$ cat src/rtl/tim_apb_master_if.sv
// Command, response and APB signal bundle for the timer APB initiator.
// The master modport is the initiator's view; the slave modport is the
// view of everything around it (command source, response sink, APB target).
interface tim_apb_master_if;
  // command channel
  logic        cmd_valid;
  logic        cmd_ready;
  logic        cmd_write;
  logic [11:0] cmd_addr;
  logic [31:0] cmd_wdata;
  logic [3:0]  cmd_strb;
  // response channel
  logic        rsp_valid;
  logic        rsp_ready;
  logic [31:0] rsp_rdata;
  logic        rsp_err;
  logic        rsp_timeout;
  // APB4 towards the timer
  logic        tim_psel;
  logic        tim_penable;
  logic        tim_pwrite;
  logic [11:0] tim_paddr;
  logic [31:0] tim_pwdata;
  logic [3:0]  tim_pstrb;
  logic [31:0] tim_prdata;
  logic        tim_pready;
  logic        tim_pslverr;

  modport master (
    input  cmd_valid, cmd_write, cmd_addr, cmd_wdata, cmd_strb,
    output cmd_ready,
    output rsp_valid, rsp_rdata, rsp_err, rsp_timeout,
    input  rsp_ready,
    output tim_psel, tim_penable, tim_pwrite, tim_paddr, tim_pwdata, tim_pstrb,
    input  tim_prdata, tim_pready, tim_pslverr
  );

  modport slave (
    output cmd_valid, cmd_write, cmd_addr, cmd_wdata, cmd_strb,
    input  cmd_ready,
    input  rsp_valid, rsp_rdata, rsp_err, rsp_timeout,
    output rsp_ready,
    input  tim_psel, tim_penable, tim_pwrite, tim_paddr, tim_pwdata, tim_pstrb,
    output tim_prdata, tim_pready, tim_pslverr
  );
endinterface

$ cat src/rtl/tim_apb_master.sv
// APB4 initiator for the timer block. Accepts one command at a time on a
// valid/ready channel, runs a single SETUP/ACCESS transfer and presents the
// result on a response channel that is held until accepted. Slaves that
// never assert pready are aborted after TIMEOUT_CYC ACCESS cycles (0 = never).
module tim_apb_master #(
  parameter int unsigned TIMEOUT_CYC = 256
) (
  input  logic                 sys_clk,
  input  logic                 sys_rst_n,
  tim_apb_master_if.master     bus
);

  typedef enum logic [1:0] {
    ST_IDLE   = 2'b00,
    ST_SETUP  = 2'b01,
    ST_ACCESS = 2'b10,
    ST_RESP   = 2'b11
  } state_t;

  // Timeout compare value: the ACCESS cycle index on which the abort fires.
  localparam bit          TIMEOUT_EN_C   = (TIMEOUT_CYC != 32'd0);
  localparam logic [15:0] TIMEOUT_LAST_C = (TIMEOUT_CYC == 32'd0) ? 16'd0
                                           : 16'(TIMEOUT_CYC - 32'd1);

  state_t      state_r, state_nxt_s;

  logic        psel_r,        psel_nxt_s;
  logic        penable_r,     penable_nxt_s;
  logic        pwrite_r,      pwrite_nxt_s;
  logic [11:0] paddr_r,       paddr_nxt_s;
  logic [31:0] pwdata_r,      pwdata_nxt_s;
  logic [3:0]  pstrb_r,       pstrb_nxt_s;
  logic        rsp_valid_r,   rsp_valid_nxt_s;
  logic [31:0] rsp_rdata_r,   rsp_rdata_nxt_s;
  logic        rsp_err_r,     rsp_err_nxt_s;
  logic        rsp_timeout_r, rsp_timeout_nxt_s;
  logic [15:0] wait_cnt_r,    wait_cnt_nxt_s;

  // State register; reset drops any in-flight transfer back to IDLE.
  always_ff @(posedge sys_clk or negedge sys_rst_n) begin
    if (!sys_rst_n) begin
      state_r <= ST_IDLE;
    end else begin
      state_r <= state_nxt_s;
    end
  end

  // Next-state and next-output decode; every register holds unless changed.
  always_comb begin
    state_nxt_s       = state_r;
    psel_nxt_s        = psel_r;
    penable_nxt_s     = penable_r;
    pwrite_nxt_s      = pwrite_r;
    paddr_nxt_s       = paddr_r;
    pwdata_nxt_s      = pwdata_r;
    pstrb_nxt_s       = pstrb_r;
    rsp_valid_nxt_s   = rsp_valid_r;
    rsp_rdata_nxt_s   = rsp_rdata_r;
    rsp_err_nxt_s     = rsp_err_r;
    rsp_timeout_nxt_s = rsp_timeout_r;
    wait_cnt_nxt_s    = wait_cnt_r;

    case (state_r)
      ST_IDLE: begin
        if (bus.cmd_valid) begin
          // Reads carry no write data or strobes on APB4.
          state_nxt_s   = ST_SETUP;
          psel_nxt_s    = 1'b1;
          penable_nxt_s = 1'b0;
          pwrite_nxt_s  = bus.cmd_write;
          paddr_nxt_s   = bus.cmd_addr;
          pwdata_nxt_s  = bus.cmd_write ? bus.cmd_wdata : 32'd0;
          pstrb_nxt_s   = bus.cmd_write ? bus.cmd_strb  : 4'b0000;
        end else begin
          state_nxt_s   = ST_IDLE;
        end
      end

      ST_SETUP: begin
        state_nxt_s    = ST_ACCESS;
        psel_nxt_s     = 1'b1;
        penable_nxt_s  = 1'b1;
        wait_cnt_nxt_s = 16'd0;
      end

      ST_ACCESS: begin
        if (bus.tim_pready) begin
          // Completion takes priority over a timeout in the same cycle.
          state_nxt_s       = ST_RESP;
          psel_nxt_s        = 1'b0;
          penable_nxt_s     = 1'b0;
          rsp_valid_nxt_s   = 1'b1;
          rsp_rdata_nxt_s   = pwrite_r ? 32'd0 : bus.tim_prdata;
          rsp_err_nxt_s     = bus.tim_pslverr;
          rsp_timeout_nxt_s = 1'b0;
        end else if (TIMEOUT_EN_C && (wait_cnt_r == TIMEOUT_LAST_C)) begin
          state_nxt_s       = ST_RESP;
          psel_nxt_s        = 1'b0;
          penable_nxt_s     = 1'b0;
          rsp_valid_nxt_s   = 1'b1;
          rsp_rdata_nxt_s   = 32'd0;
          rsp_err_nxt_s     = 1'b1;
          rsp_timeout_nxt_s = 1'b1;
          wait_cnt_nxt_s    = wait_cnt_r + 16'd1;
        end else begin
          wait_cnt_nxt_s    = wait_cnt_r + 16'd1;
        end
      end

      ST_RESP: begin
        if (bus.rsp_ready) begin
          state_nxt_s     = ST_IDLE;
          rsp_valid_nxt_s = 1'b0;
        end else begin
          state_nxt_s     = ST_RESP;
          rsp_valid_nxt_s = 1'b1;
        end
      end

      default: begin
        state_nxt_s     = ST_IDLE;
        psel_nxt_s      = 1'b0;
        penable_nxt_s   = 1'b0;
        rsp_valid_nxt_s = 1'b0;
      end
    endcase
  end

  // Output and datapath registers; all clear on reset.
  always_ff @(posedge sys_clk or negedge sys_rst_n) begin
    if (!sys_rst_n) begin
      psel_r        <= 1'b0;
      penable_r     <= 1'b0;
      pwrite_r      <= 1'b0;
      paddr_r       <= 12'd0;
      pwdata_r      <= 32'd0;
      pstrb_r       <= 4'b0000;
      rsp_valid_r   <= 1'b0;
      rsp_rdata_r   <= 32'd0;
      rsp_err_r     <= 1'b0;
      rsp_timeout_r <= 1'b0;
      wait_cnt_r    <= 16'd0;
    end else begin
      psel_r        <= psel_nxt_s;
      penable_r     <= penable_nxt_s;
      pwrite_r      <= pwrite_nxt_s;
      paddr_r       <= paddr_nxt_s;
      pwdata_r      <= pwdata_nxt_s;
      pstrb_r       <= pstrb_nxt_s;
      rsp_valid_r   <= rsp_valid_nxt_s;
      rsp_rdata_r   <= rsp_rdata_nxt_s;
      rsp_err_r     <= rsp_err_nxt_s;
      rsp_timeout_r <= rsp_timeout_nxt_s;
      wait_cnt_r    <= wait_cnt_nxt_s;
    end
  end

  // cmd_ready follows the state directly so it is high throughout reset.
  assign bus.cmd_ready   = (state_r == ST_IDLE);

  assign bus.tim_psel    = psel_r;
  assign bus.tim_penable = penable_r;
  assign bus.tim_pwrite  = pwrite_r;
  assign bus.tim_paddr   = paddr_r;
  assign bus.tim_pwdata  = pwdata_r;
  assign bus.tim_pstrb   = pstrb_r;
  assign bus.rsp_valid   = rsp_valid_r;
  assign bus.rsp_rdata   = rsp_rdata_r;
  assign bus.rsp_err     = rsp_err_r;
  assign bus.rsp_timeout = rsp_timeout_r;

endmodule

$ cat src/flat_wrapper.sv
// flat-port wrapper written by rule: the top's interface ports become plain ports
module tim_apb_master_flat 
#(
  parameter int unsigned TIMEOUT_CYC = 256
)
  (sys_clk, sys_rst_n, bus_cmd_valid, bus_cmd_write, bus_cmd_addr, bus_cmd_wdata, bus_cmd_strb, bus_cmd_ready, bus_rsp_valid, bus_rsp_rdata, bus_rsp_err, bus_rsp_timeout, bus_rsp_ready, bus_tim_psel, bus_tim_penable, bus_tim_pwrite, bus_tim_paddr, bus_tim_pwdata, bus_tim_pstrb, bus_tim_prdata, bus_tim_pready, bus_tim_pslverr);
  tim_apb_master_if bus_i ();
  input  logic sys_clk;
  input  logic sys_rst_n;
  input wire logic [$bits(bus_i.cmd_valid)-1:0] bus_cmd_valid;
  input wire logic [$bits(bus_i.cmd_write)-1:0] bus_cmd_write;
  input wire logic [$bits(bus_i.cmd_addr)-1:0] bus_cmd_addr;
  input wire logic [$bits(bus_i.cmd_wdata)-1:0] bus_cmd_wdata;
  input wire logic [$bits(bus_i.cmd_strb)-1:0] bus_cmd_strb;
  output wire logic [$bits(bus_i.cmd_ready)-1:0] bus_cmd_ready;
  output wire logic [$bits(bus_i.rsp_valid)-1:0] bus_rsp_valid;
  output wire logic [$bits(bus_i.rsp_rdata)-1:0] bus_rsp_rdata;
  output wire logic [$bits(bus_i.rsp_err)-1:0] bus_rsp_err;
  output wire logic [$bits(bus_i.rsp_timeout)-1:0] bus_rsp_timeout;
  input wire logic [$bits(bus_i.rsp_ready)-1:0] bus_rsp_ready;
  output wire logic [$bits(bus_i.tim_psel)-1:0] bus_tim_psel;
  output wire logic [$bits(bus_i.tim_penable)-1:0] bus_tim_penable;
  output wire logic [$bits(bus_i.tim_pwrite)-1:0] bus_tim_pwrite;
  output wire logic [$bits(bus_i.tim_paddr)-1:0] bus_tim_paddr;
  output wire logic [$bits(bus_i.tim_pwdata)-1:0] bus_tim_pwdata;
  output wire logic [$bits(bus_i.tim_pstrb)-1:0] bus_tim_pstrb;
  input wire logic [$bits(bus_i.tim_prdata)-1:0] bus_tim_prdata;
  input wire logic [$bits(bus_i.tim_pready)-1:0] bus_tim_pready;
  input wire logic [$bits(bus_i.tim_pslverr)-1:0] bus_tim_pslverr;
  assign bus_i.cmd_valid = bus_cmd_valid;
  assign bus_i.cmd_write = bus_cmd_write;
  assign bus_i.cmd_addr = bus_cmd_addr;
  assign bus_i.cmd_wdata = bus_cmd_wdata;
  assign bus_i.cmd_strb = bus_cmd_strb;
  assign bus_cmd_ready = bus_i.cmd_ready;
  assign bus_rsp_valid = bus_i.rsp_valid;
  assign bus_rsp_rdata = bus_i.rsp_rdata;
  assign bus_rsp_err = bus_i.rsp_err;
  assign bus_rsp_timeout = bus_i.rsp_timeout;
  assign bus_i.rsp_ready = bus_rsp_ready;
  assign bus_tim_psel = bus_i.tim_psel;
  assign bus_tim_penable = bus_i.tim_penable;
  assign bus_tim_pwrite = bus_i.tim_pwrite;
  assign bus_tim_paddr = bus_i.tim_paddr;
  assign bus_tim_pwdata = bus_i.tim_pwdata;
  assign bus_tim_pstrb = bus_i.tim_pstrb;
  assign bus_i.tim_prdata = bus_tim_prdata;
  assign bus_i.tim_pready = bus_tim_pready;
  assign bus_i.tim_pslverr = bus_tim_pslverr;
  tim_apb_master #(.TIMEOUT_CYC(TIMEOUT_CYC)) u_core (.sys_clk(sys_clk), .sys_rst_n(sys_rst_n), .bus(bus_i));
endmodule
$ cat config.mk
export PLATFORM = asap7
export DESIGN_NAME = tim_apb_master_flat
export DESIGN_NICKNAME = d
export VERILOG_FILES = /design/src/rtl/tim_apb_master_if.sv /design/src/rtl/tim_apb_master.sv /design/src/flat_wrapper.sv
export SDC_FILE = /design/constraint.sdc
export NUM_CORES = 1
export LEC_CHECK = 0
export BUFFER_PORTS_ARGS = -buffer_cell BUFx2_ASAP7_75t_R
export CAP_MARGIN = 40
export CORE_MARGIN = 2
export CORE_UTILIZATION = 53
export CORNER = TC
export CTS_CLUSTER_DIAMETER = 8
export CTS_CLUSTER_SIZE = 12
export DETAILED_ROUTE_END_ITERATION = 8
export PLACE_DENSITY_LB_ADDON = 0.12
export REMOVE_ABC_BUFFERS = 1
export SLEW_MARGIN = 20
export SYNTH_ARGS = -nofsm -noshare
export SYNTH_HDL_FRONTEND = slang
export SYNTH_SLANG_ARGS = --single-unit
$ cat constraint.sdc
# times in ps, capacitances in fF
create_clock -name sys_clk -period 291 [get_ports sys_clk]
set_input_delay 0 -clock sys_clk [delete_from_list [all_inputs] [get_ports sys_clk]]
set_output_delay 0 -clock sys_clk [all_outputs]
set_load 5 [all_outputs]
$ cat asap7_excerpts/config.mk
# Excerpt of asap7/config.mk
# The design's config.mk overrides what is set with ?=.
export DONT_USE_CELLS          = *x1p*_ASAP7* *xp*_ASAP7*
export DONT_USE_CELLS          += SDF* ICG*
export IO_PLACER_H             ?= M4
export IO_PLACER_V             ?= M5
export PLACE_DENSITY ?= 0.60
export MIN_ROUTING_LAYER       ?= M2
export MIN_CLK_ROUTING_LAYER   ?= M4
export MAX_ROUTING_LAYER       ?= M7
$ cat asap7_excerpts/tech.lef
# Excerpt of asap7/lef/asap7_tech_1x_201209.lef
LAYER M2
  TYPE ROUTING ;
  DIRECTION HORIZONTAL ;
  WIDTH 0.018 ;
  PITCH 0.045 0.036 ;
END M2
LAYER M3
  TYPE ROUTING ;
  DIRECTION VERTICAL ;
  PITCH 0.036 ;
  WIDTH 0.018 ;
END M3
LAYER M4
  TYPE ROUTING ;
  DIRECTION HORIZONTAL ;
  PITCH 0.048 ;
  WIDTH 0.024 ;
END M4
LAYER M5
  TYPE ROUTING ;
  DIRECTION VERTICAL ;
  PITCH 0.048 ;
  WIDTH 0.024 ;
END M5
LAYER M6
  TYPE ROUTING ;
  DIRECTION HORIZONTAL ;
  PITCH 0.064 ;
  WIDTH 0.032 ;
END M6
LAYER M7
  TYPE ROUTING ;
  DIRECTION VERTICAL ;
  PITCH 0.064 ;
  WIDTH 0.032 ;
  TYPE ROUTING ;
  DIRECTION VERTICAL ;
END M7
# Excerpt of asap7/lef/asap7sc7p5t_28_R_1x_220121a.lef
SITE asap7sc7p5t
  CLASS CORE ;
  SIZE 0.054 BY 0.270 ;
END asap7sc7p5t
$ cat asap7_excerpts/setRC.tcl
# Excerpt of asap7/setRC.tcl
# kohm/um and fF/um, for estimates until the routed wires are extracted.
set_layer_rc -layer M2 -resistance 4.62311E-02 -capacitance 1.84542E-01
set_layer_rc -layer M3 -resistance 3.63251E-02 -capacitance 1.53955E-01
set_layer_rc -layer M4 -resistance 2.03083E-02 -capacitance 1.89434E-01
set_layer_rc -layer M5 -resistance 1.93005E-02 -capacitance 1.71593E-01
set_layer_rc -layer M6 -resistance 1.18619E-02 -capacitance 1.76146E-01
set_layer_rc -layer M7 -resistance 1.25311E-02 -capacitance 1.47030E-01
set_wire_rc -signal -resistance 3.23151E-02 -capacitance 1.73323E-01
set_wire_rc -clock -resistance 5.13971E-02 -capacitance 1.44549E-01
$ cat asap7_excerpts/cells.lib
/* An excerpt, not the whole library; the values are those that the flow read. It holds, for a
   selection of cell families, the type with the most instances after synthesis of run 1. It also
   covers part of the worst setup path after synthesis of run 1. Delay tables are given for some
   arcs of that path, cut to the rows and columns near its slews and loads. Of an arc's conditions,
   only those that set its delay on the path are kept. The other tables are samples, cut to their
   first index points. Units and nominal conditions, the same in each file, are given once.
   Everything else is left out. */
/* asap7/lib/NLDM/asap7sc7p5t_AO_RVT_TT_nldm_211120.lib.gz */
library (asap7sc7p5t_AO_RVT_TT_nldm_211120) {
  delay_model : table_lookup;
  capacitive_load_unit (1,ff);
  leakage_power_unit : "1pW";
  time_unit : "1ps";
  voltage_unit : "1V";
  nom_temperature : 25;
  nom_voltage : 0.7;
  operating_conditions (PVT_0P7V_25C) {
    process : 1;
    temperature : 25;
    voltage : 0.7;
  }
  cell (AO21x1_ASAP7_75t_R) {
    area : 0.08748;
    leakage_power () {
      value : 121.333;
    }
    pin (Y) {
      direction : output;
      function : "(A1 * A2) + (B)";
      max_capacitance : 46.08;
    }
    pin (A1) {
      direction : input;
      capacitance : 0.556025;
    }
    pin (A2) {
      direction : input;
      capacitance : 0.57002;
    }
    pin (B) {
      direction : input;
      capacitance : 0.570737;
    }
  }
}
/* asap7/lib/NLDM/asap7sc7p5t_INVBUF_RVT_TT_nldm_220122.lib.gz */
library (asap7sc7p5t_INVBUF_RVT_TT_nldm_211120) {
  lu_table_template (delay_template_7x7_x1) {
    variable_1 : input_net_transition;
    variable_2 : total_output_net_capacitance;
  }
  cell (BUFx6f_ASAP7_75t_R) {
    area : 0.1458;
    pin (Y) {
      direction : output;
      function : "A";
      max_capacitance : 184.32;
      timing () {
        related_pin : "A";
        timing_sense : positive_unate;
        timing_type : combinational;
        cell_fall (delay_template_7x7_x1) {
          index_1 ("10, 20");
          index_2 ("5.76, 11.52");
          values ( \
            "19.9362, 23.7036", \
            "23.4789, 27.2467" \
          );
        }
      }
    }
    pin (A) {
      direction : input;
      capacitance : 1.20287;
    }
  }
  cell (INVx1_ASAP7_75t_R) {
    area : 0.04374;
    leakage_power () {
      value : 51.1588;
    }
    pin (Y) {
      direction : output;
      function : "!A";
      max_capacitance : 46.08;
    }
    pin (A) {
      direction : input;
      capacitance : 0.619928;
    }
  }
}
/* asap7/lib/NLDM/asap7sc7p5t_SEQ_RVT_TT_nldm_220123.lib */
library (asap7sc7p5t_SEQ_RVT_TT_nldm_220123) {
  lu_table_template (delay_template_7x7) {
    variable_1 : input_net_transition;
    variable_2 : total_output_net_capacitance;
  }
  power_lut_template (passive_power_template_7x1) {
    variable_1 : input_transition_time;
  }
  cell (DFFASRHQNx1_ASAP7_75t_R) {
    area : 0.37908;
    leakage_power () {
      value : 288.555;
    }
    pin (QN) {
      direction : output;
      function : "IQN";
      max_capacitance : 46.08;
      timing () {
        related_pin : "CLK";
        timing_sense : non_unate;
        timing_type : rising_edge;
        cell_fall (delay_template_7x7) {
          index_1 ("5, 10");
          index_2 ("2.88, 5.76");
          values ( \
            "67.2161, 80.6453", \
            "68.9454, 82.3745" \
          );
        }
      }
    }
    pin (CLK) {
      direction : input;
      capacitance : 0.462899;
      internal_power () {
        when : "(!D * !RESETN * !SETN * !QN)";
        rise_power (passive_power_template_7x1) {
          index_1 ("5, 10");
          values ( \
            "0.267014, 0.264108" \
          );
        }
      }
    }
    pin (D) {
      direction : input;
      capacitance : 0.561679;
    }
    pin (RESETN) {
      direction : input;
      capacitance : 0.73979;
    }
    pin (SETN) {
      direction : input;
      capacitance : 1.07945;
    }
    ff (IQN,IQNN) {
      clear : "!SETN";
      clocked_on : "CLK";
      next_state : "!D";
      preset : "!RESETN";
    }
  }
}
/* asap7/lib/NLDM/asap7sc7p5t_SIMPLE_RVT_TT_nldm_211120.lib.gz */
library (asap7sc7p5t_SIMPLE_RVT_TT_nldm_211120) {
  lu_table_template (delay_template_7x7_x1) {
    variable_1 : input_net_transition;
    variable_2 : total_output_net_capacitance;
  }
  cell (AND2x2_ASAP7_75t_R) {
    area : 0.08748;
    pin (Y) {
      direction : output;
      function : "(A * B)";
      max_capacitance : 92.16;
      timing () {
        related_pin : "B";
        timing_sense : positive_unate;
        timing_type : combinational;
        cell_rise (delay_template_7x7_x1) {
          index_1 ("5, 10, 20");
          index_2 ("1.44, 2.88, 5.76");
          values ( \
            "19.3874, 22.9997, 29.2926", \
            "21.042, 24.6474, 30.9179", \
            "24.0901, 27.6689, 33.958" \
          );
        }
      }
    }
    pin (A) {
      direction : input;
      capacitance : 0.483326;
    }
    pin (B) {
      direction : input;
      capacitance : 0.526322;
    }
  }
  cell (AND3x1_ASAP7_75t_R) {
    area : 0.08748;
    leakage_power () {
      value : 100.76;
    }
    pin (Y) {
      direction : output;
      function : "(A * B * C)";
      max_capacitance : 46.08;
    }
    pin (A) {
      direction : input;
      capacitance : 0.589755;
    }
    pin (B) {
      direction : input;
      capacitance : 0.553015;
    }
    pin (C) {
      direction : input;
      capacitance : 0.55229;
    }
  }
  cell (NOR2x1_ASAP7_75t_R) {
    area : 0.08748;
    leakage_power () {
      value : 82.0628;
    }
    pin (Y) {
      direction : output;
      function : "(!A * !B)";
      max_capacitance : 46.08;
    }
    pin (A) {
      direction : input;
      capacitance : 1.00136;
    }
    pin (B) {
      direction : input;
      capacitance : 1.01718;
    }
  }
  cell (OR4x1_ASAP7_75t_R) {
    area : 0.10206;
    pin (Y) {
      direction : output;
      function : "(A) + (B) + (C) + (D)";
      max_capacitance : 46.08;
      timing () {
        related_pin : "B";
        timing_sense : positive_unate;
        timing_type : combinational;
        cell_fall (delay_template_7x7_x1) {
          index_1 ("20, 40");
          index_2 ("1.44, 2.88, 5.76");
          values ( \
            "41.6042, 48.1986, 59.2439", \
            "46.2311, 52.866, 63.899" \
          );
        }
      }
      timing () {
        related_pin : "D";
        timing_sense : positive_unate;
        timing_type : combinational;
        cell_fall (delay_template_7x7_x1) {
          index_1 ("20, 40");
          index_2 ("0.72, 1.44");
          values ( \
            "39.549, 43.6281", \
            "42.9612, 47.0284" \
          );
        }
      }
    }
    pin (A) {
      direction : input;
      capacitance : 0.596175;
    }
    pin (B) {
      direction : input;
      capacitance : 0.551855;
    }
    pin (C) {
      direction : input;
      capacitance : 0.547777;
    }
    pin (D) {
      direction : input;
      capacitance : 0.567232;
    }
  }
  cell (XOR2x2_ASAP7_75t_R) {
    area : 0.16038;
    pin (Y) {
      direction : output;
      function : "(A * !B) + (!A * B)";
      max_capacitance : 92.16;
      timing () {
        related_pin : "B";
        timing_sense : negative_unate;
        timing_type : combinational;
        when : "A";
        cell_rise (delay_template_7x7_x1) {
          index_1 ("5, 10, 20");
          index_2 ("1.44, 2.88");
          values ( \
            "32.5345, 36.3248", \
            "34.2749, 38.0655", \
            "37.7394, 41.5295" \
          );
        }
      }
    }
    pin (A) {
      direction : input;
      capacitance : 0.920837;
    }
    pin (B) {
      direction : input;
      capacitance : 0.972031;
    }
  }
}
-- Use of the excerpt's cells after synthesis of run 1
- cells by type (library cell ; count ; area of all instances (µm²)):
    DFFASRHQNx1 ; 104 ; 39.424
    INVx1 ; 98 ; 4.287
    AO21x1 ; 87 ; 7.611
    NOR2x1 ; 43 ; 3.762
    AND3x1 ; 42 ; 3.674
    AND2x2 ; 18 ; 1.575
    OR4x1 ; 12 ; 1.225
    BUFx6f ; 2 ; 0.292
    XOR2x2 ; 1 ; 0.160
    other types (24) ; 123 ; 12.335
    all cells ; 530 ; 74.343

-- Worst setup path after synthesis of run 1, arc by arc
Ideal clock, no wire load.
- kind: register -> register
- launch clock arrival: 0.0 ps
- arcs (library cell ; pins ; edges ; input slew (ps) ; output load (fF) ; arc delay (ps) ; arrival at the output (ps)):
    DFFASRHQNx1 ; CLK -> QN ; rise -> fall ; 0.0 ; 3.17 ; 66.8 ; 66.8
    OR4x1 ; B -> Y ; fall -> fall ; 40.0 ; 3.08 ; 53.6 ; 120.4
    OR4x1 ; D -> Y ; fall -> fall ; 30.1 ; 1.20 ; 44.0 ; 164.4
    BUFx6f ; A -> Y ; fall -> fall ; 17.7 ; 7.06 ; 23.5 ; 188.0
    XOR2x2 ; B -> Y ; fall -> rise ; 12.8 ; 0.53 ; 32.8 ; 220.8
    AND2x2 ; B -> Y ; rise -> rise ; 9.4 ; 0.56 ; 18.6 ; 239.4
- data arrival time: 239.4 ps
- required time: 272.2 ps
- setup slack: 32.7 ps

==> reports/results.ini, run 1 <==
[logic_synthesis]
ys_warn_count=1
synth_comb_area_leader=compound AO/OA/AOI/OAI gates
synth_top_area_share=0.5303
yosysSeqAreaShare=0.5303
synthTopCellsByCount=DFFASRHQNx1, INVx1, AO21x1, NOR2x1, AND3x1
yosys.area_share.adder=0
yosysTopAreaCell=DFFASRHQNx1
synth_simple_gate_area_frac=0.1775
async_flop_share=1.000
netlist_instances=530
synth_area_per_cell_sq_um=0.1403
synth_xor_area_frac=0.002157
synth-compound-area-share=0.1949
netlist_area_sq_um=74.34
synth_seq_cells=104
yosysUniqueCellTypes=33
synth_most_common_cell=DFFASRHQNx1
ys.flop_type=DFFASRHQNx1
synthTopCellsByArea=DFFASRHQNx1, AO21x1, INVx1

[clocking]
cts_tree=done
cts_setup_buffers=0
cts.path.max_buffers=2
clk_pin_slew_ps=30
cts_num_sinks=104
cts_buffers=9
cts_hold_buf=180
post_cts_resized=0
htree_levels=3
root_buffer=BUFx4
clock_latency_ps=67

[placement]
pre_cts_ws_ps=24.29
place_congestion=0.5818
dp.cells=880
placed_area_sq_um=93.57
io_buffers=173
dpl.hpwl_mm=1.420

[final_layout]
seq_area_sq_um=39.42
diodes=0
final_area_sq_um=112.4
area_delta_synth_final_pct=51.19
final_cell_count_no_fill=1126
multiInputGateArea_sq_um=27.85
drive_gt1_frac=0.4644
fillers=559
final_nets=1122

[worst_setup_path]
cp-end-kind=flip-flop
path_max_fanout=23
crit_required_ps=342
criticalPathCategory=reg2reg
cp.arrival_ps=327
cp-start-kind=flip-flop

[drt]
initialDrtViolationCount=249
drc=0
viasPerCell=6.511
vias=7331
drt-pass1-iter-count=4
routed_wirelength_mm=2.337
wl_per_cell_microns=2.075
ant_nets=0

[global_routing]
grt_usage=0.1070
grt.overflow.total=0
first_global_vias=6631
grt_max_degree=44
grt_pass1_wl_mm=3.430

[timing]
fmax_mhz=3631
clock_skew_ps=5.012
fin_ws_ps=15.61
maxSlewHeadroom=0.3729
final-hold-violation-count=0
setup_violations=0
worst_pin_slew_ps=200.7
rsz0062_at_grt=false
fin_crit_ps=275.4
finalMaxSlewViolations=0
period_share=0.9463

[power_and_ir_drop]
swShare=0.4331
seqPwrFrac=0.331
p_comb_frac=0.552
p_leak_nw=83.75
powerDensity_nw_per_um2=20190
irDropWorstVdd_uv=11220
p_sw_w=0.0009829
intPower_w=0.001286
share_clk_of_total_power=0.118

[status]
status=completed

[floorplan]
num_rows=43
core-area_sq_um=136.7
fp.dieH_microns=15.84
die_w_microns=15.84
boundaryPins=174
start_util=0.5439
die_area_sq_um=251.0

[worst_hold_path]
hold_path_class=in2reg

[run]
max_cap_violations=0

flip-flops by register name (all words and copies together), names as in the netlist:
signal / flops
u_core.bus.tim_pwdata: 32
u_core.bus.tim_penable: 1
u_core.wait_cnt_r: 16
u_core.bus.rsp_err: 1
u_core.bus.tim_psel: 1
u_core.state_r: 2
u_core.bus.tim_pwrite: 1
u_core.bus.rsp_timeout: 1
u_core.bus.tim_paddr: 12
u_core.bus.rsp_valid: 1
u_core.bus.rsp_rdata: 32
u_core.bus.tim_pstrb: 4
power groups by stage:
| stage | logic [W] | clock network [W] | registers [W] |
|---|---|---|---|
| 6_report | 0.00125 | 0.000267 | 0.000751 |
| 5_1_grt | 0.00130 | 0.000279 | 0.000758 |
| 4_1_cts | 0.00122 | 0.000266 | 0.000745 |
| 3_5_place_dp | 0.00115 | 0 | 0.000758 |
| 3_3_place_gp | 0.00114 | 0 | 0.000753 |
| 2_1_floorplan | 0.000799 | 0 | 0.000761 |
cells by family (layout without fill, tap and decap cells):
family / Yosys count / count (layout)
other: 1 / 104
flip-flops: 104 / 104
XOR/XNOR: 1 / 1
buffers and inverters: 133 / 540
AND/OR/NAND/NOR: 146 / 146
AO/OA/AOI/OAI: 145 / 145
final timing paths:
check                                                   start                              endpoint  slack [ps]  cells past startpoint
min in group asynchronous                           sys_rst_n  u_core.bus.rsp_rdata[23]$_DFFE_PN0P_          17                      6
max                             u_core.state_r[1]$_DFFE_PN0P_   u_core.bus.tim_paddr[3]$_DFFE_PN0P_          16                      5
min                                           bus_cmd_addr[3]   u_core.bus.tim_paddr[3]$_DFFE_PN0P_           4                      5
min reg2reg                u_core.bus.rsp_timeout$_DFFE_PN0P_    u_core.bus.rsp_timeout$_DFFE_PN0P_          59                      1
max in group asynchronous                           sys_rst_n   u_core.bus.rsp_rdata[2]$_DFFE_PN0P_         218                      5
max reg2reg                     u_core.state_r[1]$_DFFE_PN0P_   u_core.bus.tim_paddr[3]$_DFFE_PN0P_          16                      5
routing by layer:
| metal | global-route usage | routed length (microns) |
|---|---|---|
| M3 | 0.2157 | 1153 |
| M4 | 0.05427 | 365 |
| M7 | 0 | 0 |
| M2 | 0.2099 | 681 |
| M6 | 0 | 0 |
| M5 | 0.04641 | 137 |
cell type report:
class	count	share of cell area
tie cells	104	0.04047
clock buffers	16	0.01829
repair buffers	425	0.2817
multi-input cells	292	0.2478
flip-flops and latches	104	0.3508
well taps	86	0.02231
inverters	99	0.03866
stage by stage:
stage / setup TNS, ps / power (W) / hold slack (ps) / utilization
finish: 0 / 0.002269 / 3.863 / 0.8224
global route: 0 / 0.002335 / 0.6648 / 0.8224
CTS: 0 / 0.002229 / -30.96 / 0.7957
detailed placement: 0 / 0.001909 / 25.37 / 0.6847
global placement: 0 / 0.001894 / 24.35 / 0.6847
floorplan: -2810 / 0.001560 / -21.16 / -
cell usage in the layout (no fill, tap or decap), drive strengths merged:
cell and n:
OR5 1, AO31 1, AND2 18, OR4 13, AO32 33, AND3 43
NAND2 7, XOR2 1, OR3 11, NOR2 43, AND5 2, AOI21 3
TIEHI 104, OAI21 5, AO22 1, OA22 1, DFFASRHQN 104, OA211 5
AND4 4, INV 99, AO21 90, OA21 4, OR2 4, BUF 441
OAI22 2
critical path, cell delays in order, from the launching register on:
cell	delay (ps)
DFFASRHQNx1	82
AND2x2	36
NAND2x1	46
BUFx6f	42
OA21x2	29
BUFx2	18
(Power assumes the default switching activity.)
==> run 2, diff against run 1 <==
Settings changed: BUFFER_PORTS_ARGS -buffer_cell BUFx2_ASAP7_75t_R to default, CORE_UTILIZATION 53 to 63, DONT_BUFFER_PORTS from default to 1.
==> run 2 against run 1 <==
The flow now finishes with violations (negative hold slack, negative setup slack). Via count decreased by 2.6%. Critical path depth is 2 higher. Count of clock-buffer cells in the layout fell by 4. Combinational power grew 8%. Sequential power about the same. Clock skew up 0.60 ps. Register-to-register slack got worse by 37 ps. Cell count shrank 13%. Highest routed layer unchanged.
==> reports/results.ini, run 2 (synthesized netlist as in run 1, its figures left out) <==
[status]
status=complete, but fails checks  ; was completed
violations=negative hold slack, negative setup slack

[drt]
wl_m2_microns=609  ; was 681 microns
viasPerCell=7.246  ; was 6.511
initialDrtViolationCount=364  ; was 249
routed-wl-m3_mm=1.238  ; was 1.153 mm
drt-pass1-iter-count=4  ; unchanged
ant_nets=0  ; unchanged
wl_m4_microns=497  ; was 365 microns
wl_per_cell_microns=2.569  ; was 2.075 microns
vias=7137  ; was 7331
routed_wirelength_mm=2.530  ; was 2.337 mm
drc=0  ; unchanged

[clocking]
cts_num_sinks=104  ; unchanged
clock_latency_ps=68  ; was 67 ps
htree_levels=3  ; unchanged
cts_buffers=9  ; unchanged
clk_pin_slew_ps=32  ; was 30 ps
cts.path.max_buffers=2  ; unchanged
root_buffer=BUFx4  ; unchanged
cts_tree=done  ; unchanged

[timing]
fin_hold_ws_ps=-21.08  ; was 3.863 ps
setup_tns_ps=-298.1  ; was 0 ps
fmax_mhz=3204  ; was 3631 MHz
clock_skew_ps=5.614  ; was 5.012 ps
setup_violations=34  ; was 0
fin_ws_ps=-21.11  ; was 15.61 ps
worst_pin_slew_ps=223.9  ; was 200.7 ps
final-hold-violation-count=37  ; was 0
maxSlewHeadroom=0.3003  ; was 0.3729
finalMaxSlewViolations=0  ; unchanged
period_share=1.073  ; was 0.9463
fin_crit_ps=312.1  ; was 275.4 ps

[placement]
placed_area_sq_um=80.28  ; was 93.57 sq um
pre_cts_ws_ps=24.99  ; was 24.29 ps
dpl.hpwl_mm=1.242  ; was 1.420 mm
io_buffers=0  ; was 173
place_congestion=0.5705  ; was 0.5818

[power_and_ir_drop]
irDropWorstVdd_uv=18750  ; was 11220 uV
p_leak_nw=73.53  ; was 83.75 nW
finalPower_w=0.002330  ; was 0.002269 W
powerDensity_nw_per_um2=22840  ; was 20190 nW/um^2

[final_layout]
diodes=0  ; unchanged
area_delta_synth_final_pct=37.18  ; was 51.19%
layout_common_cells=BUFx2, DFFASRHQNx1, TIEHIx1, INVx1, AO21x1  ; unchanged
drive_gt1_frac=0.3870  ; was 0.4644
final_area_sq_um=102.0  ; was 112.4 sq um
final_nets=989  ; was 1122
layout_commonest_cell=BUFx2  ; unchanged

[worst_setup_path]
crit_start=u_core.state_r[1]$_DFFE_PN0P_  ; unchanged
rr_worst_depth=7  ; was 5
path_max_fanout=49  ; was 23
r2r_start=u_core.state_r[1]$_DFFE_PN0P_  ; unchanged
criticalPathCategory=reg2reg  ; unchanged
cp-end-kind=flip-flop  ; unchanged
cp.arrival_ps=366  ; was 327 ps
crit_required_ps=345  ; was 342 ps
cp-start-kind=flip-flop  ; unchanged

[floorplan]
die_area_sq_um=220.9  ; was 251.0 sq um
num_rows=39  ; was 43
die_w_microns=14.86  ; was 15.84 microns
core-area_sq_um=113.7  ; was 136.7 sq um
boundaryPins=174  ; unchanged
start_util=0.6537  ; was 0.5439
fp.dieH_microns=14.86  ; was 15.84 microns

[worst_hold_path]
holdPathStages=4  ; was 5
hp-start=bus_cmd_write  ; was bus_cmd_addr[3]
hold_path_class=in2reg  ; unchanged

[global_routing]
grt_max_degree=105  ; was 44
first_global_vias=5631  ; was 6631
grt.overflow.total=0  ; unchanged
grt_pass1_wl_mm=3.003  ; was 3.430 mm
grt_usage=0.1039  ; was 0.1070

[run]
max_cap_violations=0  ; unchanged

run 2: per-stage QoR:
| stage | utilization | cells |
|---|---|---|
| global route | 0.8968 | 985 |
| detailed placement | 0.7059 | 696 |
| finish | 0.8968 | 985 |
| global placement | 0.7059 | 696 |
| CTS | 0.8146 | 857 |
| floorplan | - | 599 |
run 2: timing repair:
action	CTS	global route
endpoints found under the hold margin	200	85
setup buffers	0	0
endpoints found under the setup margin	0	11
hold buffers	145	128
run 2: power by group:
part / switching, W / internal, W / total [W] / leakage, nW
clock: 0.000144 / 0.0000812 / 0.000225 / 1.86
combinational: 0.000798 / 0.000554 / 0.00135 / 54.3
sequential: 0.000107 / 0.000646 / 0.000753 / 17.4
total: 0.00105 / 0.00128 / 0.00233 / 73.5
run 2: worst max-delay path: stages, from the launching register on:
cell         delay [ps]
DFFASRHQNx1          70
BUFx3                38
AND3x1               35
BUFx6f               32
AND3x1               41
BUFx2                22
AO21x1               15
BUFx2                18
run 2: cell type report:
cell class | instances | area [sq um]
multi-input cells | 292 | 27.85
tie cells | 104 | 4.549
clock buffers | 12 | 1.239
inverters | 99 | 4.359
well taps | 78 | 2.274
fillers | 364 | 11.74
flip-flops and latches | 104 | 39.42
clock inverters | 4 | 0.3499
repair buffers | 292 | 21.94
run 2: path summary, 6_finish.rpt:
path | end | slack [ps]
min in group asynchronous | u_core.bus.tim_pwdata[13]$_DFFE_PN0P_ | 11
min reg2reg | u_core.bus.rsp_timeout$_DFFE_PN0P_ | 57
max in group asynchronous | u_core.bus.rsp_rdata[6]$_DFFE_PN0P_ | 224
max | u_core.bus.tim_pwdata[24]$_DFFE_PN0P_ | -21
min | u_core.bus.tim_pstrb[3]$_DFFE_PN0P_ | -21
max reg2reg | u_core.bus.tim_pwdata[24]$_DFFE_PN0P_ | -21
run 2: per-layer routing:
metal	track usage	up-vias	part of all wire
M1	-	2417	-
M3	0.2038	968	0.49
M5	0.04570	0	0.073
M2	0.1950	3610	0.24
M7	0	-	0
M4	0.06897	142	0.20
M6	0	0	0
==> run 3, diff against run 2 <==
Settings changed: CORE_UTILIZATION 63 to 40.
==> run 3 against run 2 <==
The flow now finishes without violations. Flip-flop and latch count unchanged. Fmax increased by 8.7%. Routed wire length is 14% lower. Via count shrank 4.6%. Sequential share of layout area shrank 1.7 points. Count of clock-buffer cells in the layout is 1 lower. Core utilization down 30 points. Design area grew 4.7%. Worst hold slack better by 24 ps. Power decreased by 3.8%. First-iteration DRC count is 51% lower. Non-clock buffer count grew 54. Critical path type unchanged. Largest power group unchanged.
==> reports/results.ini, run 3 (synthesized netlist as in run 1, its figures left out) <==
[status]
status=completed  ; was complete, but fails checks

[power_and_ir_drop]
p_leak_nw=77.34  ; was 73.53 nW
irDropWorstVdd_uv=4989  ; was 18750 uV
powerDensity_nw_per_um2=20980  ; was 22840 nW/um^2

[clocking]
cts_buffers=9  ; unchanged
clk_pin_slew_ps=31  ; was 32 ps
root_buffer=BUFx4  ; unchanged
htree_levels=3  ; unchanged
cts.path.max_buffers=2  ; unchanged
clock_latency_ps=68  ; about the same
cts_num_sinks=104  ; unchanged
cts_tree=done  ; unchanged

[global_routing]
grtUsagem3=0.1319  ; was 0.2038
busiest_layer=M2  ; was M3
grt.overflow.total=0  ; unchanged
grtUsagem2=0.1512  ; was 0.1950
first_global_vias=5488  ; was 5631
grt_usage=0.07344  ; was 0.1039
grt_pass1_wl_mm=2.932  ; was 3.003 mm
grt.m4_usage=0.05001  ; was 0.06897
grt_max_degree=105  ; unchanged

[placement]
dpl.hpwl_mm=1.331  ; was 1.242 mm
place_congestion=0.5655  ; was 0.5705
io_buffers=0  ; unchanged
placed_area_sq_um=81.09  ; was 80.28 sq um
dp.cells=718  ; was 696
pre_cts_ws_ps=22.53  ; was 24.99 ps

[drt]
drt-pass1-iter-count=4  ; unchanged
drc=0  ; unchanged
viasPerCell=6.432  ; was 7.246
wl_m2_microns=676  ; was 609 microns
vias=6811  ; was 7137
routed_wirelength_mm=2.184  ; was 2.530 mm
initialDrtViolationCount=177  ; was 364
wl_per_cell_microns=2.062  ; was 2.569 microns
routed-wl-m3_mm=1.027  ; was 1.238 mm
wl_m4_microns=366  ; was 497 microns
ant_nets=0  ; unchanged

[timing]
fin_crit_ps=287.1  ; was 312.1 ps
finalMaxSlewViolations=0  ; unchanged
maxSlewHeadroom=0.2539  ; was 0.3003
fin_ws_ps=3.865  ; was -21.11 ps
final-hold-violation-count=0  ; was 37
worst_pin_slew_ps=238.8  ; was 223.9 ps
period_share=0.9867  ; was 1.073
clock_skew_ps=5.763  ; was 5.614 ps
fin_hold_ws_ps=2.473  ; was -21.08 ps
fmax_mhz=3483  ; was 3204 MHz
setup_violations=0  ; was 34

[floorplan]
fp.dieH_microns=17.63  ; was 14.86 microns
num_rows=49  ; was 39
boundaryPins=174  ; unchanged
die_area_sq_um=310.9  ; was 220.9 sq um
die_w_microns=17.63  ; was 14.86 microns
core-area_sq_um=179.3  ; was 113.7 sq um
start_util=0.4146  ; was 0.6537

[final_layout]
final_area_sq_um=106.8  ; was 102.0 sq um
fillers=867  ; was 364
drive_gt1_frac=0.4204  ; was 0.3870
area_delta_synth_final_pct=43.64  ; was 37.18%
final_nets=1043  ; was 989
layout_commonest_cell=BUFx2  ; unchanged
final_cell_count_no_fill=1059  ; was 985
layout_common_cells=BUFx2, DFFASRHQNx1, TIEHIx1, INVx1, AO21x1  ; unchanged
diodes=0  ; unchanged

[worst_hold_path]
hold_path_class=in2reg  ; unchanged

[worst_setup_path]
critPathMaxStageDelay_ps=64  ; was 70 ps
path_max_fanout=36  ; was 49
crit_path_cell_trace=BUFx3, AND3x1, BUFx4f, AND3x1, BUFx2, AO21x1, BUFx2  ; was BUFx3, AND3x1, BUFx6f, AND3x1, BUFx2, AO21x1, BUFx2
criticalPathCategory=reg2reg  ; unchanged
cp.arrival_ps=343  ; was 366 ps
cp-start-kind=flip-flop  ; unchanged
crit_path_top_delay_cell=DFFASRHQNx1  ; unchanged
crit_required_ps=347  ; was 345 ps
cp-end-kind=flip-flop  ; unchanged

[run]
max_cap_violations=0  ; unchanged

-- run 3: cell count changes in the layout (fill, tap and decap cells not counted), sizes merged --
cell,delta
BUF,+53
INV,+1
-- run 3: power breakdown --
part	switching (W)	leakage [nW]	internal [W]
clock network	0.000149	2.18	0.0000914
logic	0.000743	57.8	0.000521
registers	0.0000900	17.4	0.000646
total	0.000982	77.3	0.00126
-- run 3: final timing paths --
check	start	end	slack (ps)	cells past startpoint
setup / recovery	u_core.state_r[1]$_DFFE_PN0P_	u_core.bus.tim_pwdata[23]$_DFFE_PN0P_	4	7
hold / removal	bus_tim_prdata[15]	u_core.bus.rsp_rdata[15]$_DFFE_PN0P_	2	5
setup reg to reg	u_core.state_r[1]$_DFFE_PN0P_	u_core.bus.tim_pwdata[23]$_DFFE_PN0P_	4	7
hold reg to reg	u_core.bus.rsp_timeout$_DFFE_PN0P_	u_core.bus.rsp_timeout$_DFFE_PN0P_	58	1
max in group asynchronous	sys_rst_n	u_core.bus.tim_paddr[9]$_DFFE_PN0P_	214	5
min in group asynchronous	sys_rst_n	u_core.wait_cnt_r[15]$_DFFE_PN0P_	7	5
-- run 3: worst max-delay path: cells and delay by family (launching register included) --
kind            cells  cell delay, ps
compound gates      1              16
flops               1              64
buf+inv             4             112
simple gates        2              72
-- run 3: cell type report --
cell class	instances	area, sq um	area share
tie cells	104	4.549	0.04260
repair buffers	346	26.00	0.2434
inverters	99	4.345	0.04069
clock inverters	5	0.4666	0.004369
flip-flops and latches	104	39.42	0.3692
well taps	98	2.858	0.02676
clock buffers	11	1.298	0.01215
multi-input cells	292	27.85	0.2608
-- run 3: per-stage QoR --
| step | total power [W] | setup TNS (ps) | utilization |
|---|---|---|---|
| finish | 0.002240 | 0 | 0.5955 |
| global route | 0.002319 | -5.383 | 0.5955 |
| CTS | 0.002085 | 0 | 0.5234 |
| detailed placement | 0.001704 | 0 | 0.4522 |
| global placement | 0.001696 | 0 | 0.4522 |
| floorplan | 0.001560 | -2810 | - |
-- run 3: what timing repair did --
item / 4_1_cts / 5_1_grt
endpoints found under the hold margin: 201 / 81
setup buffers: 0 / 0
hold buffers: 148 / 177
setup endpoints to repair: 0 / 18
-- run 3: per-layer routing --
layer | vias up | share of wire
M7 | - | 0
M6 | 0 | 0
M5 | 0 | 0.052
M4 | 101 | 0.17
M3 | 580 | 0.47
M2 | 3605 | 0.31
M1 | 2525 | -
